`config.mk`:
```
export PLATFORM = ihp-sg13g2
export DESIGN_NAME = multicycle_control_fsm_flat
export DESIGN_NICKNAME = d
export VERILOG_FILES = /design/src/rtl/multicycle_control_fsm_if.sv /design/src/rtl/multicycle_control_fsm.sv /design/src/flat_wrapper.sv
export SDC_FILE = /design/constraint.sdc
export NUM_CORES = 1
export LEC_CHECK = 0
export ABC_AREA = 0
export BUFFER_PORTS_ARGS = -buffer_cell sg13g2_buf_2
export CAP_MARGIN = 5
export CORE_AREA = 18 18 81 84
export DETAILED_ROUTE_END_ITERATION = 8
export DIE_AREA = 0 0 99 102
export HOLD_SLACK_MARGIN = 0.05
export SYNTH_ARGS = -nofsm -noshare
export SYNTH_HDL_FRONTEND = slang
export SYNTH_SLANG_ARGS = --single-unit
```
`constraint.sdc`:
```
create_clock -name clk -period 1.8 [get_ports clk]
set_input_delay 0.54 -clock clk [delete_from_list [all_inputs] [get_ports clk]]
set_output_delay 0.54 -clock clk [all_outputs]
set_load 0.03 [all_outputs]
```
`src/rtl/multicycle_control_fsm_if.sv`:
```
// Control bundle between the instruction register / memory and the multicycle
// control unit. The control unit is the slave; the datapath side is the master.
interface multicycle_control_fsm_if;
    logic [1:0] Op;
    logic [5:0] Funct;
    logic       mem_ready;
    logic       IRWrite;
    logic       NextPC;
    logic       AdrSrc;
    logic       ALUSrcA;
    logic [1:0] ALUSrcB;
    logic [1:0] ResultSrc;
    logic       ALUOp;
    logic       RegW;
    logic       MemW;
    logic       Branch;
    logic [1:0] ImmSrc;
    logic [1:0] RegSrc;
    logic       illegal;
    logic       mem_fault;
    logic       retire;
    logic [3:0] state_dbg;

    modport slave (
        input  Op, Funct, mem_ready,
        output IRWrite, NextPC, AdrSrc, ALUSrcA, ALUSrcB, ResultSrc, ALUOp,
               RegW, MemW, Branch, ImmSrc, RegSrc, illegal, mem_fault,
               retire, state_dbg
    );

    modport master (
        output Op, Funct, mem_ready,
        input  IRWrite, NextPC, AdrSrc, ALUSrcA, ALUSrcB, ResultSrc, ALUOp,
               RegW, MemW, Branch, ImmSrc, RegSrc, illegal, mem_fault,
               retire, state_dbg
    );
endinterface

```
`src/rtl/multicycle_control_fsm.sv`:
```
// Multicycle Moore control unit for the ARM-subset datapath: sequences
// fetch/decode/execute/memory/writeback with a memory wait-state timeout.
module multicycle_control_fsm #(
    parameter int MEM_HANDSHAKE = 1,
    parameter int TIMEOUT       = 15,
    parameter int CNT_W         = 4
) (
    input  logic                        clk,
    input  logic                        reset,
    multicycle_control_fsm_if.slave     bus
);

    typedef enum logic [3:0] {
        S_FETCH    = 4'd0,
        S_DECODE   = 4'd1,
        S_MEMADR   = 4'd2,
        S_MEMREAD  = 4'd3,
        S_MEMWB    = 4'd4,
        S_MEMWRITE = 4'd5,
        S_EXECUTER = 4'd6,
        S_EXECUTEI = 4'd7,
        S_ALUWB    = 4'd8,
        S_BRANCH   = 4'd9
    } state_t;

    localparam logic [CNT_W-1:0] TO_C    = CNT_W'(TIMEOUT);
    localparam logic [CNT_W-1:0] CNT_MAX = {CNT_W{1'b1}};

    state_t           r_state;
    state_t           w_next;
    logic [CNT_W-1:0] r_cnt;

    logic       w_ready;
    logic       w_mem_state;
    logic       w_timeout;
    logic       w_hold;
    logic       w_unused_funct;

    logic       w_irwrite;
    logic       w_nextpc;
    logic       w_adrsrc;
    logic       w_alusrca;
    logic [1:0] w_alusrcb;
    logic [1:0] w_resultsrc;
    logic       w_aluop;
    logic       w_regw;
    logic       w_memw;
    logic       w_branch;
    logic       w_illegal;
    logic       w_retire;

    assign w_ready     = (MEM_HANDSHAKE != 0) ? bus.mem_ready : 1'b1;
    assign w_mem_state = (r_state == S_FETCH) || (r_state == S_MEMREAD) ||
                         (r_state == S_MEMWRITE);
    assign w_timeout   = (TIMEOUT != 0) && w_mem_state && !w_ready && (r_cnt == TO_C);
    // The counter only survives a cycle in which a memory state is held; any
    // transition (including a timeout back to FETCH) restarts it at zero.
    assign w_hold      = w_mem_state && !w_ready && !w_timeout;
    assign w_unused_funct = ^bus.Funct[4:1];

    // State register and wait-state counter.
    always_ff @(posedge clk) begin
        if (reset) begin
            r_state <= S_FETCH;
            r_cnt   <= {CNT_W{1'b0}};
        end else begin
            r_state <= w_next;
            if (w_hold) begin
                r_cnt <= (r_cnt == CNT_MAX) ? r_cnt : r_cnt + CNT_W'(1);
            end else begin
                r_cnt <= {CNT_W{1'b0}};
            end
        end
    end

    // Next-state and per-state control decode.
    always_comb begin
        w_next      = r_state;
        w_irwrite   = 1'b0;
        w_nextpc    = 1'b0;
        w_adrsrc    = 1'b0;
        w_alusrca   = 1'b0;
        w_alusrcb   = 2'b00;
        w_resultsrc = 2'b00;
        w_aluop     = 1'b0;
        w_regw      = 1'b0;
        w_memw      = 1'b0;
        w_branch    = 1'b0;
        w_illegal   = 1'b0;
        w_retire    = 1'b0;
        case (r_state)
            S_FETCH: begin
                w_alusrca   = 1'b1;
                w_alusrcb   = 2'b10;
                w_resultsrc = 2'b10;
                w_irwrite   = w_ready;
                w_nextpc    = w_ready;
                if (w_ready) begin
                    w_next = S_DECODE;
                end else begin
                    w_next = S_FETCH;
                end
            end
            S_DECODE: begin
                w_alusrca   = 1'b1;
                w_alusrcb   = 2'b10;
                w_resultsrc = 2'b10;
                case (bus.Op)
                    2'b00:   w_next = bus.Funct[5] ? S_EXECUTEI : S_EXECUTER;
                    2'b01:   w_next = S_MEMADR;
                    2'b10:   w_next = S_BRANCH;
                    default: begin
                        w_illegal = 1'b1;
                        w_next    = S_FETCH;
                    end
                endcase
            end
            S_MEMADR: begin
                w_alusrcb = 2'b01;
                w_next    = bus.Funct[0] ? S_MEMREAD : S_MEMWRITE;
            end
            S_MEMREAD: begin
                w_adrsrc = 1'b1;
                if (w_ready) begin
                    w_next = S_MEMWB;
                end else if (w_timeout) begin
                    w_next = S_FETCH;
                end else begin
                    w_next = S_MEMREAD;
                end
            end
            S_MEMWB: begin
                w_resultsrc = 2'b01;
                w_regw      = 1'b1;
                w_retire    = 1'b1;
                w_next      = S_FETCH;
            end
            S_MEMWRITE: begin
                w_adrsrc = 1'b1;
                w_memw   = !w_timeout;
                if (w_ready) begin
                    w_retire = 1'b1;
                    w_next   = S_FETCH;
                end else if (w_timeout) begin
                    w_next = S_FETCH;
                end else begin
                    w_next = S_MEMWRITE;
                end
            end
            S_EXECUTER: begin
                w_aluop = 1'b1;
                w_next  = S_ALUWB;
            end
            S_EXECUTEI: begin
                w_alusrcb = 2'b01;
                w_aluop   = 1'b1;
                w_next    = S_ALUWB;
            end
            S_ALUWB: begin
                w_regw   = 1'b1;
                w_retire = 1'b1;
                w_next   = S_FETCH;
            end
            S_BRANCH: begin
                w_alusrcb   = 2'b01;
                w_resultsrc = 2'b10;
                w_branch    = 1'b1;
                w_retire    = 1'b1;
                w_next      = S_FETCH;
            end
            default: begin
                w_next = S_FETCH;
            end
        endcase
    end

    // Strobes are suppressed while reset is high so an abandoned instruction
    // never writes anything.
    assign bus.IRWrite   = reset ? 1'b0 : w_irwrite;
    assign bus.NextPC    = reset ? 1'b0 : w_nextpc;
    assign bus.RegW      = reset ? 1'b0 : w_regw;
    assign bus.MemW      = reset ? 1'b0 : w_memw;
    assign bus.Branch    = reset ? 1'b0 : w_branch;
    assign bus.illegal   = reset ? 1'b0 : w_illegal;
    assign bus.mem_fault = reset ? 1'b0 : w_timeout;
    assign bus.retire    = reset ? 1'b0 : w_retire;

    assign bus.AdrSrc    = w_adrsrc;
    assign bus.ALUSrcA   = w_alusrca;
    assign bus.ALUSrcB   = w_alusrcb;
    assign bus.ResultSrc = w_resultsrc;
    assign bus.ALUOp     = w_aluop;
    assign bus.ImmSrc    = bus.Op;
    assign bus.RegSrc    = {(bus.Op == 2'b01), (bus.Op == 2'b10)};
    assign bus.state_dbg = r_state;

endmodule

```
`src/flat_wrapper.sv`:
```
// flat-port wrapper written by rule: the top's interface ports become plain ports
module multicycle_control_fsm_flat 
#(
    parameter int MEM_HANDSHAKE = 1,
    parameter int TIMEOUT       = 15,
    parameter int CNT_W         = 4
)
  (clk, reset, bus_Op, bus_Funct, bus_mem_ready, bus_IRWrite, bus_NextPC, bus_AdrSrc, bus_ALUSrcA, bus_ALUSrcB, bus_ResultSrc, bus_ALUOp, bus_RegW, bus_MemW, bus_Branch, bus_ImmSrc, bus_RegSrc, bus_illegal, bus_mem_fault, bus_retire, bus_state_dbg);
  multicycle_control_fsm_if bus_i ();
  input  logic clk;
  input  logic reset;
  input wire logic [$bits(bus_i.Op)-1:0] bus_Op;
  input wire logic [$bits(bus_i.Funct)-1:0] bus_Funct;
  input wire logic [$bits(bus_i.mem_ready)-1:0] bus_mem_ready;
  output wire logic [$bits(bus_i.IRWrite)-1:0] bus_IRWrite;
  output wire logic [$bits(bus_i.NextPC)-1:0] bus_NextPC;
  output wire logic [$bits(bus_i.AdrSrc)-1:0] bus_AdrSrc;
  output wire logic [$bits(bus_i.ALUSrcA)-1:0] bus_ALUSrcA;
  output wire logic [$bits(bus_i.ALUSrcB)-1:0] bus_ALUSrcB;
  output wire logic [$bits(bus_i.ResultSrc)-1:0] bus_ResultSrc;
  output wire logic [$bits(bus_i.ALUOp)-1:0] bus_ALUOp;
  output wire logic [$bits(bus_i.RegW)-1:0] bus_RegW;
  output wire logic [$bits(bus_i.MemW)-1:0] bus_MemW;
  output wire logic [$bits(bus_i.Branch)-1:0] bus_Branch;
  output wire logic [$bits(bus_i.ImmSrc)-1:0] bus_ImmSrc;
  output wire logic [$bits(bus_i.RegSrc)-1:0] bus_RegSrc;
  output wire logic [$bits(bus_i.illegal)-1:0] bus_illegal;
  output wire logic [$bits(bus_i.mem_fault)-1:0] bus_mem_fault;
  output wire logic [$bits(bus_i.retire)-1:0] bus_retire;
  output wire logic [$bits(bus_i.state_dbg)-1:0] bus_state_dbg;
  assign bus_i.Op = bus_Op;
  assign bus_i.Funct = bus_Funct;
  assign bus_i.mem_ready = bus_mem_ready;
  assign bus_IRWrite = bus_i.IRWrite;
  assign bus_NextPC = bus_i.NextPC;
  assign bus_AdrSrc = bus_i.AdrSrc;
  assign bus_ALUSrcA = bus_i.ALUSrcA;
  assign bus_ALUSrcB = bus_i.ALUSrcB;
  assign bus_ResultSrc = bus_i.ResultSrc;
  assign bus_ALUOp = bus_i.ALUOp;
  assign bus_RegW = bus_i.RegW;
  assign bus_MemW = bus_i.MemW;
  assign bus_Branch = bus_i.Branch;
  assign bus_ImmSrc = bus_i.ImmSrc;
  assign bus_RegSrc = bus_i.RegSrc;
  assign bus_illegal = bus_i.illegal;
  assign bus_mem_fault = bus_i.mem_fault;
  assign bus_retire = bus_i.retire;
  assign bus_state_dbg = bus_i.state_dbg;
  multicycle_control_fsm #(.MEM_HANDSHAKE(MEM_HANDSHAKE), .TIMEOUT(TIMEOUT), .CNT_W(CNT_W)) u_core (.clk(clk), .reset(reset), .bus(bus_i));
endmodule
```
==> run_results.csv, run 1 <==
group,metric,value,unit
detailed_routing,drt-wirelength-per-cell,20.5,um
worst_hold_path,hold_depth,1,
power,p_leak,0.161,uW
synth,synthTopCellsByArea,"dfrbpq_1 33%, a21oi_1 6.9%, nor3_1 6.9%, nor2_1 6.7%, nand2_1 4.9%",
power,power,500,uW
cts,clk_path_buf_depth,2,
critical_path,startpoint_type,"input pin",
finish,fillers,291,
critical_path,cp-end-kind,"primary output",
sta,fin_hold_ws,0.315,ns
sta,fin_crit_sh,91.8,%
sta,setup_slack,0.148,ns
worst_hold_path,hold_path.class,"flip-flop to flip-flop",
global_routing,antenna_found_initial,0,
run,max_cap_viol_count,0,
synth,seq_area_frac_synth,33.1,%
sta,rsz0062_at_grt,"no",
cts,cts_setup_buffers,0,
cts,ctsRootBufferMaster,"buf_2",
synth,avgSynthCellArea,12.9,um^2
finish,layout-drive-gt1-share,26.2,%
critical_path,cp.arrival,1.11,ns
critical_path,critPathRequiredTime,1.26,ns
cts,postCtsHoldBufs,0,
global_routing,grt_pass1_vias,713,
sta,fin_tns_setup,0,ns
power,max-vdd-ir-drop,2.44,mV
critical_path,rr_worst_depth,5,
sta,hold_viol,0,
detailed_routing,detail-route-antenna-nets,0,
critical_path,rrSetupSlack,0.79,ns
run_status,status,"finished clean",
floorplan,num_tap_cells,0,
floorplan,ios,34,
placed_design,dpl.hpwl,2.27,mm
global_routing,grt_pass1_wl,4.33,mm
sta,clock_skew,0.00213,ns
global_routing,grt_util_all_layers,3.89,%
global_routing,grt_max_degree,9,
detailed_routing,vias,680,
synth,synth-seq-cells,8,
floorplan,fp-row-count,17,
floorplan,die_w,99,um
worst_hold_path,min_to,"u_core.r_cnt[0]$_SDFFE_PP0N_",
cts,htree_num_levels,1,
placed_design,dp_slack,0.144,ns
cts,clkSinkCount,8,
floorplan,die-area,10100,um^2
cts,cts_tree,"built",
sta,slew-limit-headroom,91.7,%
sta,timing.final.crit_period,1.65,ns
power,power.density,341,nW/um^2
critical_path,regToRegEndpoint,"u_core.bus.state_dbg[2]$_SDFF_PP0_",
sta,fmax,605,MHz
sta,slew_viol_final,0,
cts,clk_latency,0.15,ns
critical_path,critical_path.max_fanout,6,
floorplan,start_util,29.5,%
sta,worstMarginPinSlew,0.207,ns
synth,ys_warn_count,1,
synth,synth_cells,92,
detailed_routing,drcViolationCount,0,
synth,synth_top_area_cell,"dfrbpq_1",
critical_path,crit_type,"input pin to primary output",
detailed_routing,drt_iter0_markers,52,
finish,finish.utilization,36.6,%
placed_design,numPortBuffers,29,
detailed_routing,dr.pass1.iters,4,
global_routing,grt_overflow,0,
synth,netlist_area,1180,um^2
synth,yosys.area.top_type_share,33.1,%
sta,setup_viol,0,
critical_path,r2r-start,"u_core.bus.state_dbg[0]$_SDFF_PP0_",
synth,yosysUniqueCellTypes,25,
finish,fin_nets,143,
finish,n_antenna_cell,0,
detailed_routing,routed_wl,2.67,mm
worst_hold_path,hold_start,"u_core.r_cnt[0]$_SDFFE_PP0N_",
floorplan,coreArea,4010,um^2
cts,cts_resized,0,
placed_design,place.gp.congestion,0.535,
detailed_routing,vias_per_cell,5.23,
cts,cts_made_buffers,3,
cts,path_clk_slew,0.05,ns
sta,drv_fanout,0,
floorplan,die_y,102,um
finish,area_growth,23.9,%
-- critical path, cell delays in order --
cell     delay [ns]
buf_2          0.06
or2_1          0.17
nor2_1         0.08
o21ai_1        0.07
nor2_1         0.06
buf_2          0.13
-- sequential cells by signal, indices dropped and copies added, names as in the netlist --
register / count
u_core.r_cnt: 4
u_core.bus.state_dbg: 4
-- cell families (layout without fill, tap and decap cells) --
logic type      after synthesis  in the layout  share of synthesized area (%)
flops                         8              8                           33.1
other cells                   1              8                          0.613
xor+xnor                      4              4                           4.90
simple gates                 51             51                           37.1
compound gates               15             15                           12.1
buf+inv                      13             44                           12.3
-- worst max-delay path by stage --
stage                    endpoint  slack (ns)  start  depth (start not counted)
global placement    bus_mem_fault        0.14  reset                          6
floorplan           bus_mem_fault        0.12  reset                          5
CTS                 bus_mem_fault        0.14  reset                          6
detailed placement  bus_mem_fault        0.14  reset                          6
finish              bus_mem_fault        0.15  reset                          6
global route        bus_mem_fault        0.07  reset                          6
-- area by class of cell --
| cell class | count | area [um^2] | area share, % |
|---|---|---|---|
| flip-flops and latches | 8 | 392 | 26.7 |
| clock buffers | 3 | 27.2 | 1.85 |
| inverters | 4 | 21.8 | 1.48 |
| multi-input cells | 70 | 648 | 44.1 |
| tie cells | 8 | 58.1 | 3.96 |
| repair buffers | 37 | 321 | 21.9 |
-- per-layer routing --
layer / vias up / track usage, % / wire (um)
Metal3: 4 / 6.24 / 1220
Metal1: 376 / - / -
Metal4: 0 / 0 / 9
Metal5: - / 0 / 0
Metal2: 300 / 9.64 / 1430
-- through the flow --
step                instance area [um^2]  std cells
global route                        1470        130
finish                              1470        130
detailed placement                  1440        127
CTS                                 1470        130
global placement                    1440        127
floorplan                           1240         99
-- report_power, final --
group	internal (uW)	switching [uW]	total (uW)
clock network	32.9	36.0	69.0
registers	256	10.6	267
logic	58.4	106	165
total	347	153	500
-- synth_stat cells --
cell and n:
nor2b_1 6, nand2_1 8, xnor2_1 2, inv_1 4, buf_8 1, and2_1 6
or3_1 1, a221oi_1 1, nand4_1 1, nor3_1 9, dfrbpq_1 8, buf_16 1
nor2_1 11, nor4_1 1, tiehi 1, nor2b_2 1, o21ai_1 4, nand3_1 4
xor2_1 2, nand2b_1 1, a22oi_1 1, or2_1 2, buf_1 5, a21oi_1 9
buf_2 2
-- placed cells by master (no fill, tap or decap), drive strengths merged, types with 4 or more instances in the layout --
cell type and instances:
nor2b 7, o21ai 4, nand2 8, dfrbpq 8, and2 6, buf 40, inv 4, nor2 11
nor3 9, tiehi 8, nand3 4, a21oi 9
Power figures use the tool's default switching activity.
==> inputs of run 2 (changes only) <==
--- a/config.mk
+++ b/config.mk
@@ -5,13 +5,14 @@
 export SDC_FILE = /design/constraint.sdc
 export NUM_CORES = 1
 export LEC_CHECK = 0
-export ABC_AREA = 0
+export ABC_AREA = 1
 export BUFFER_PORTS_ARGS = -buffer_cell sg13g2_buf_2
 export CAP_MARGIN = 5
 export CORE_AREA = 18 18 81 84
 export DETAILED_ROUTE_END_ITERATION = 8
 export DIE_AREA = 0 0 99 102
 export HOLD_SLACK_MARGIN = 0.05
+export RECOVER_POWER = 25
 export SYNTH_ARGS = -nofsm -noshare
 export SYNTH_HDL_FRONTEND = slang
 export SYNTH_SLANG_ARGS = --single-unit
==> run 2 against run 1 <==
  * Non-clock buffer count shrank 8
  * Largest cell class unchanged
  * Core utilization decreased by 2.4 points
  * Die area unchanged
  * Critical path type is now flip-flop to primary output
==> run_results.csv, run 2 <==
group,metric,value,unit
cts,clk_path_buf_depth,2,
critical_path,critPathRequiredTime,1.26,ns
critical_path,rrSetupSlack,0.71,ns
cts,cts_resized,0,
detailed_routing,routed_wl,2.60,mm
global_routing,grt_pass1_wl,4.20,mm
worst_hold_path,hold_path.class,"flip-flop to flip-flop",
placed_design,numPortBuffers,29,
critical_path,crit_chain,"nand2_1 > inv_1 > nand2_2 > nand3_1 > nand2_2 > nor3_1 > buf_2",
synth,yosysUniqueCellTypes,15,
floorplan,ios,34,
cts,clk_latency,0.16,ns
finish,area_growth,28.6,%
critical_path,max_stage_delay,0.29,ns
synth,synthTopCellsByArea,"dfrbpq_1 37%, nor2_1 12%, inv_1 9.2%, nand2_1 8.8%, a21oi_1 7.7%",
critical_path,cp-end-kind,"primary output",
cts,htree_num_levels,1,
floorplan,die_w,99,um
sta,fin_crit_sh,88.9,%
run_status,status,"finished clean",
global_routing,grt_util_all_layers,3.88,%
global_routing,grt_max_degree,9,
finish,fin_nets,144,
synth,seq_area_frac_synth,36.7,%
run,max_cap_viol_count,0,
floorplan,num_tap_cells,0,
sta,fin_tns_setup,0,ns
sta,rsz0062_at_grt,"no",
sta,clock_skew,0.0110,ns
synth,synth_ff_type,"dfrbpq_1",
synth,avgSynthCellArea,11.1,um^2
floorplan,fp-row-count,17,
sta,fmax,625,MHz
critical_path,regToRegEndpoint,"u_core.r_cnt[2]$_SDFFE_PP0N_",
detailed_routing,wl_metal3,1.09,mm
synth,yosys-top-cells-count,"18 x inv_1, 18 x nor2_1, 13 x nand2_1",
sta,worstMarginPinSlew,0.208,ns
finish,multi_input_area,526,um^2
global_routing,antenna_found_initial,0,
synth,synth_top_area_cell,"dfrbpq_1",
critical_path,slowest_stage,"dfrbpq_1",
detailed_routing,dr.pass1.iters,4,
global_routing,grt_overflow,0,
floorplan,die_y,102,um
critical_path,crit_type,"flip-flop to primary output",
detailed_routing,drcViolationCount,0,
global_routing,grt_pass1_vias,673,
synth,netlist_area,1070,um^2
synth,ys_warn_count,1,
floorplan,die-area,10100,um^2
finish,mostFrequentLayoutCells,"28 x buf_2, 18 x inv_1, 18 x nor2_1",
detailed_routing,vias,663,
critical_path,cp.arrival,1.06,ns
placed_design,place.gp.congestion,0.458,
synth,synth_cells,96,
critical_path,critical_path.max_fanout,8,
critical_path,startpoint_type,"flip-flop",
sta,setup_viol,0,
critical_path,path_common_cell,"nand2_2",
placed_design,place_area,1350,um^2
sta,hold_viol,0,
cts,postCtsHoldBufs,0,
finish,regArea,392,um^2
worst_hold_path,hold_depth,1,
finish,fillers,305,
cts,ctsRootBufferMaster,"buf_2",
detailed_routing,wl_metal2,1.50,mm
synth,synth-seq-cells,8,
sta,timing.final.crit_period,1.60,ns
placed_design,dpl.hpwl,2.27,mm
finish,layout-drive-gt1-share,26.7,%
critical_path,startpoint,"u_core.bus.state_dbg[1]$_SDFF_PP0_",
sta,drv_fanout,0,
finish,final_cell_area,1370,um^2
finish,final_common_cell,"buf_2",
floorplan,start_util,26.6,%
synth,yosys.area.top_type_share,36.7,%
cts,path_clk_slew,0.06,ns
critical_path,r2r-start,"u_core.bus.state_dbg[1]$_SDFF_PP0_",
critical_path,rr_worst_depth,8,
critical_path,cp.depth,7,
sta,fin_hold_ws,0.282,ns
cts,clkSinkCount,8,
finish,finish.utilization,34.2,%
power,power.density,323,nW/um^2
sta,slew_viol_final,0,
critical_path,cpLargestDelayFamily,"simple AND/OR/NAND/NOR gates",
detailed_routing,vias_per_cell,5.06,
floorplan,coreArea,4010,um^2
critical_path,crit_end,"bus_mem_fault",
cts,cts_made_buffers,3,
power,max-vdd-ir-drop,1.74,mV
detailed_routing,drt-wirelength-per-cell,19.9,um
detailed_routing,drt_iter0_markers,48,
finish,n_antenna_cell,0,
sta,slew-limit-headroom,91.7,%
power,p_leak,0.163,uW
detailed_routing,detail-route-antenna-nets,0,
critical_path,crit_buf_inv,2,
cts,cts_tree,"built",
detailed_routing,metal4_wirelength,15,um
cts,cts_setup_buffers,0,
run 2: layout make-up:
| cell class | instances | area share (%) |
|---|---|---|
| sequential | 8 | 28.6 |
| clock buffer | 3 | 1.98 |
| inverter | 20 | 8.20 |
| multi-input combinational | 63 | 38.4 |
| tie | 8 | 4.23 |
| timing repair buffer | 29 | 18.7 |
run 2: logic make-up after synthesis:
| logic type | Yosys count | share of synthesized area (%) |
|---|---|---|
| and+or+nand+nor | 51 | 39.1 |
| AOI/OAI and AO/OA | 12 | 10.2 |
| other | 1 | 0.680 |
| DFF | 8 | 36.7 |
| buffers and inverters | 24 | 13.3 |
run 2: routing by layer:
layer | vias up | part of all wire [%] | global-route usage (%)
Metal2 | 298 | 58 | 10.7
Metal1 | 361 | - | -
Metal5 | - | 0 | 0
Metal4 | 0 | 0.58 | 0
Metal3 | 4 | 42 | 5.35
run 2: per-stage QoR:
step / worst slack [ns] / power (uW) / std cells
2_1_floorplan: 0.118 / 335 / 103
3_3_place_gp: 0.223 / 372 / 128
3_5_place_dp: 0.218 / 373 / 128
4_1_cts: 0.210 / 448 / 131
5_1_grt: 0.0878 / 469 / 131
6_report: 0.200 / 444 / 131
run 2: worst min-delay path by stage:
stage,from,end
6_report,u_core.r_cnt[0]$_SDFFE_PP0N_,u_core.r_cnt[0]$_SDFFE_PP0N_
5_1_grt,u_core.r_cnt[0]$_SDFFE_PP0N_,u_core.r_cnt[0]$_SDFFE_PP0N_
4_1_cts,u_core.r_cnt[0]$_SDFFE_PP0N_,u_core.r_cnt[0]$_SDFFE_PP0N_
3_5_place_dp,u_core.r_cnt[0]$_SDFFE_PP0N_,u_core.r_cnt[0]$_SDFFE_PP0N_
3_3_place_gp,u_core.r_cnt[0]$_SDFFE_PP0N_,u_core.r_cnt[0]$_SDFFE_PP0N_
2_1_floorplan,u_core.r_cnt[0]$_SDFFE_PP0N_,u_core.r_cnt[0]$_SDFFE_PP0N_
run 2: report_power, final:
part	internal [uW]	switching (uW)
Combinational	33.4	75.4
Clock	33.1	43.1
Sequential	252	6.81
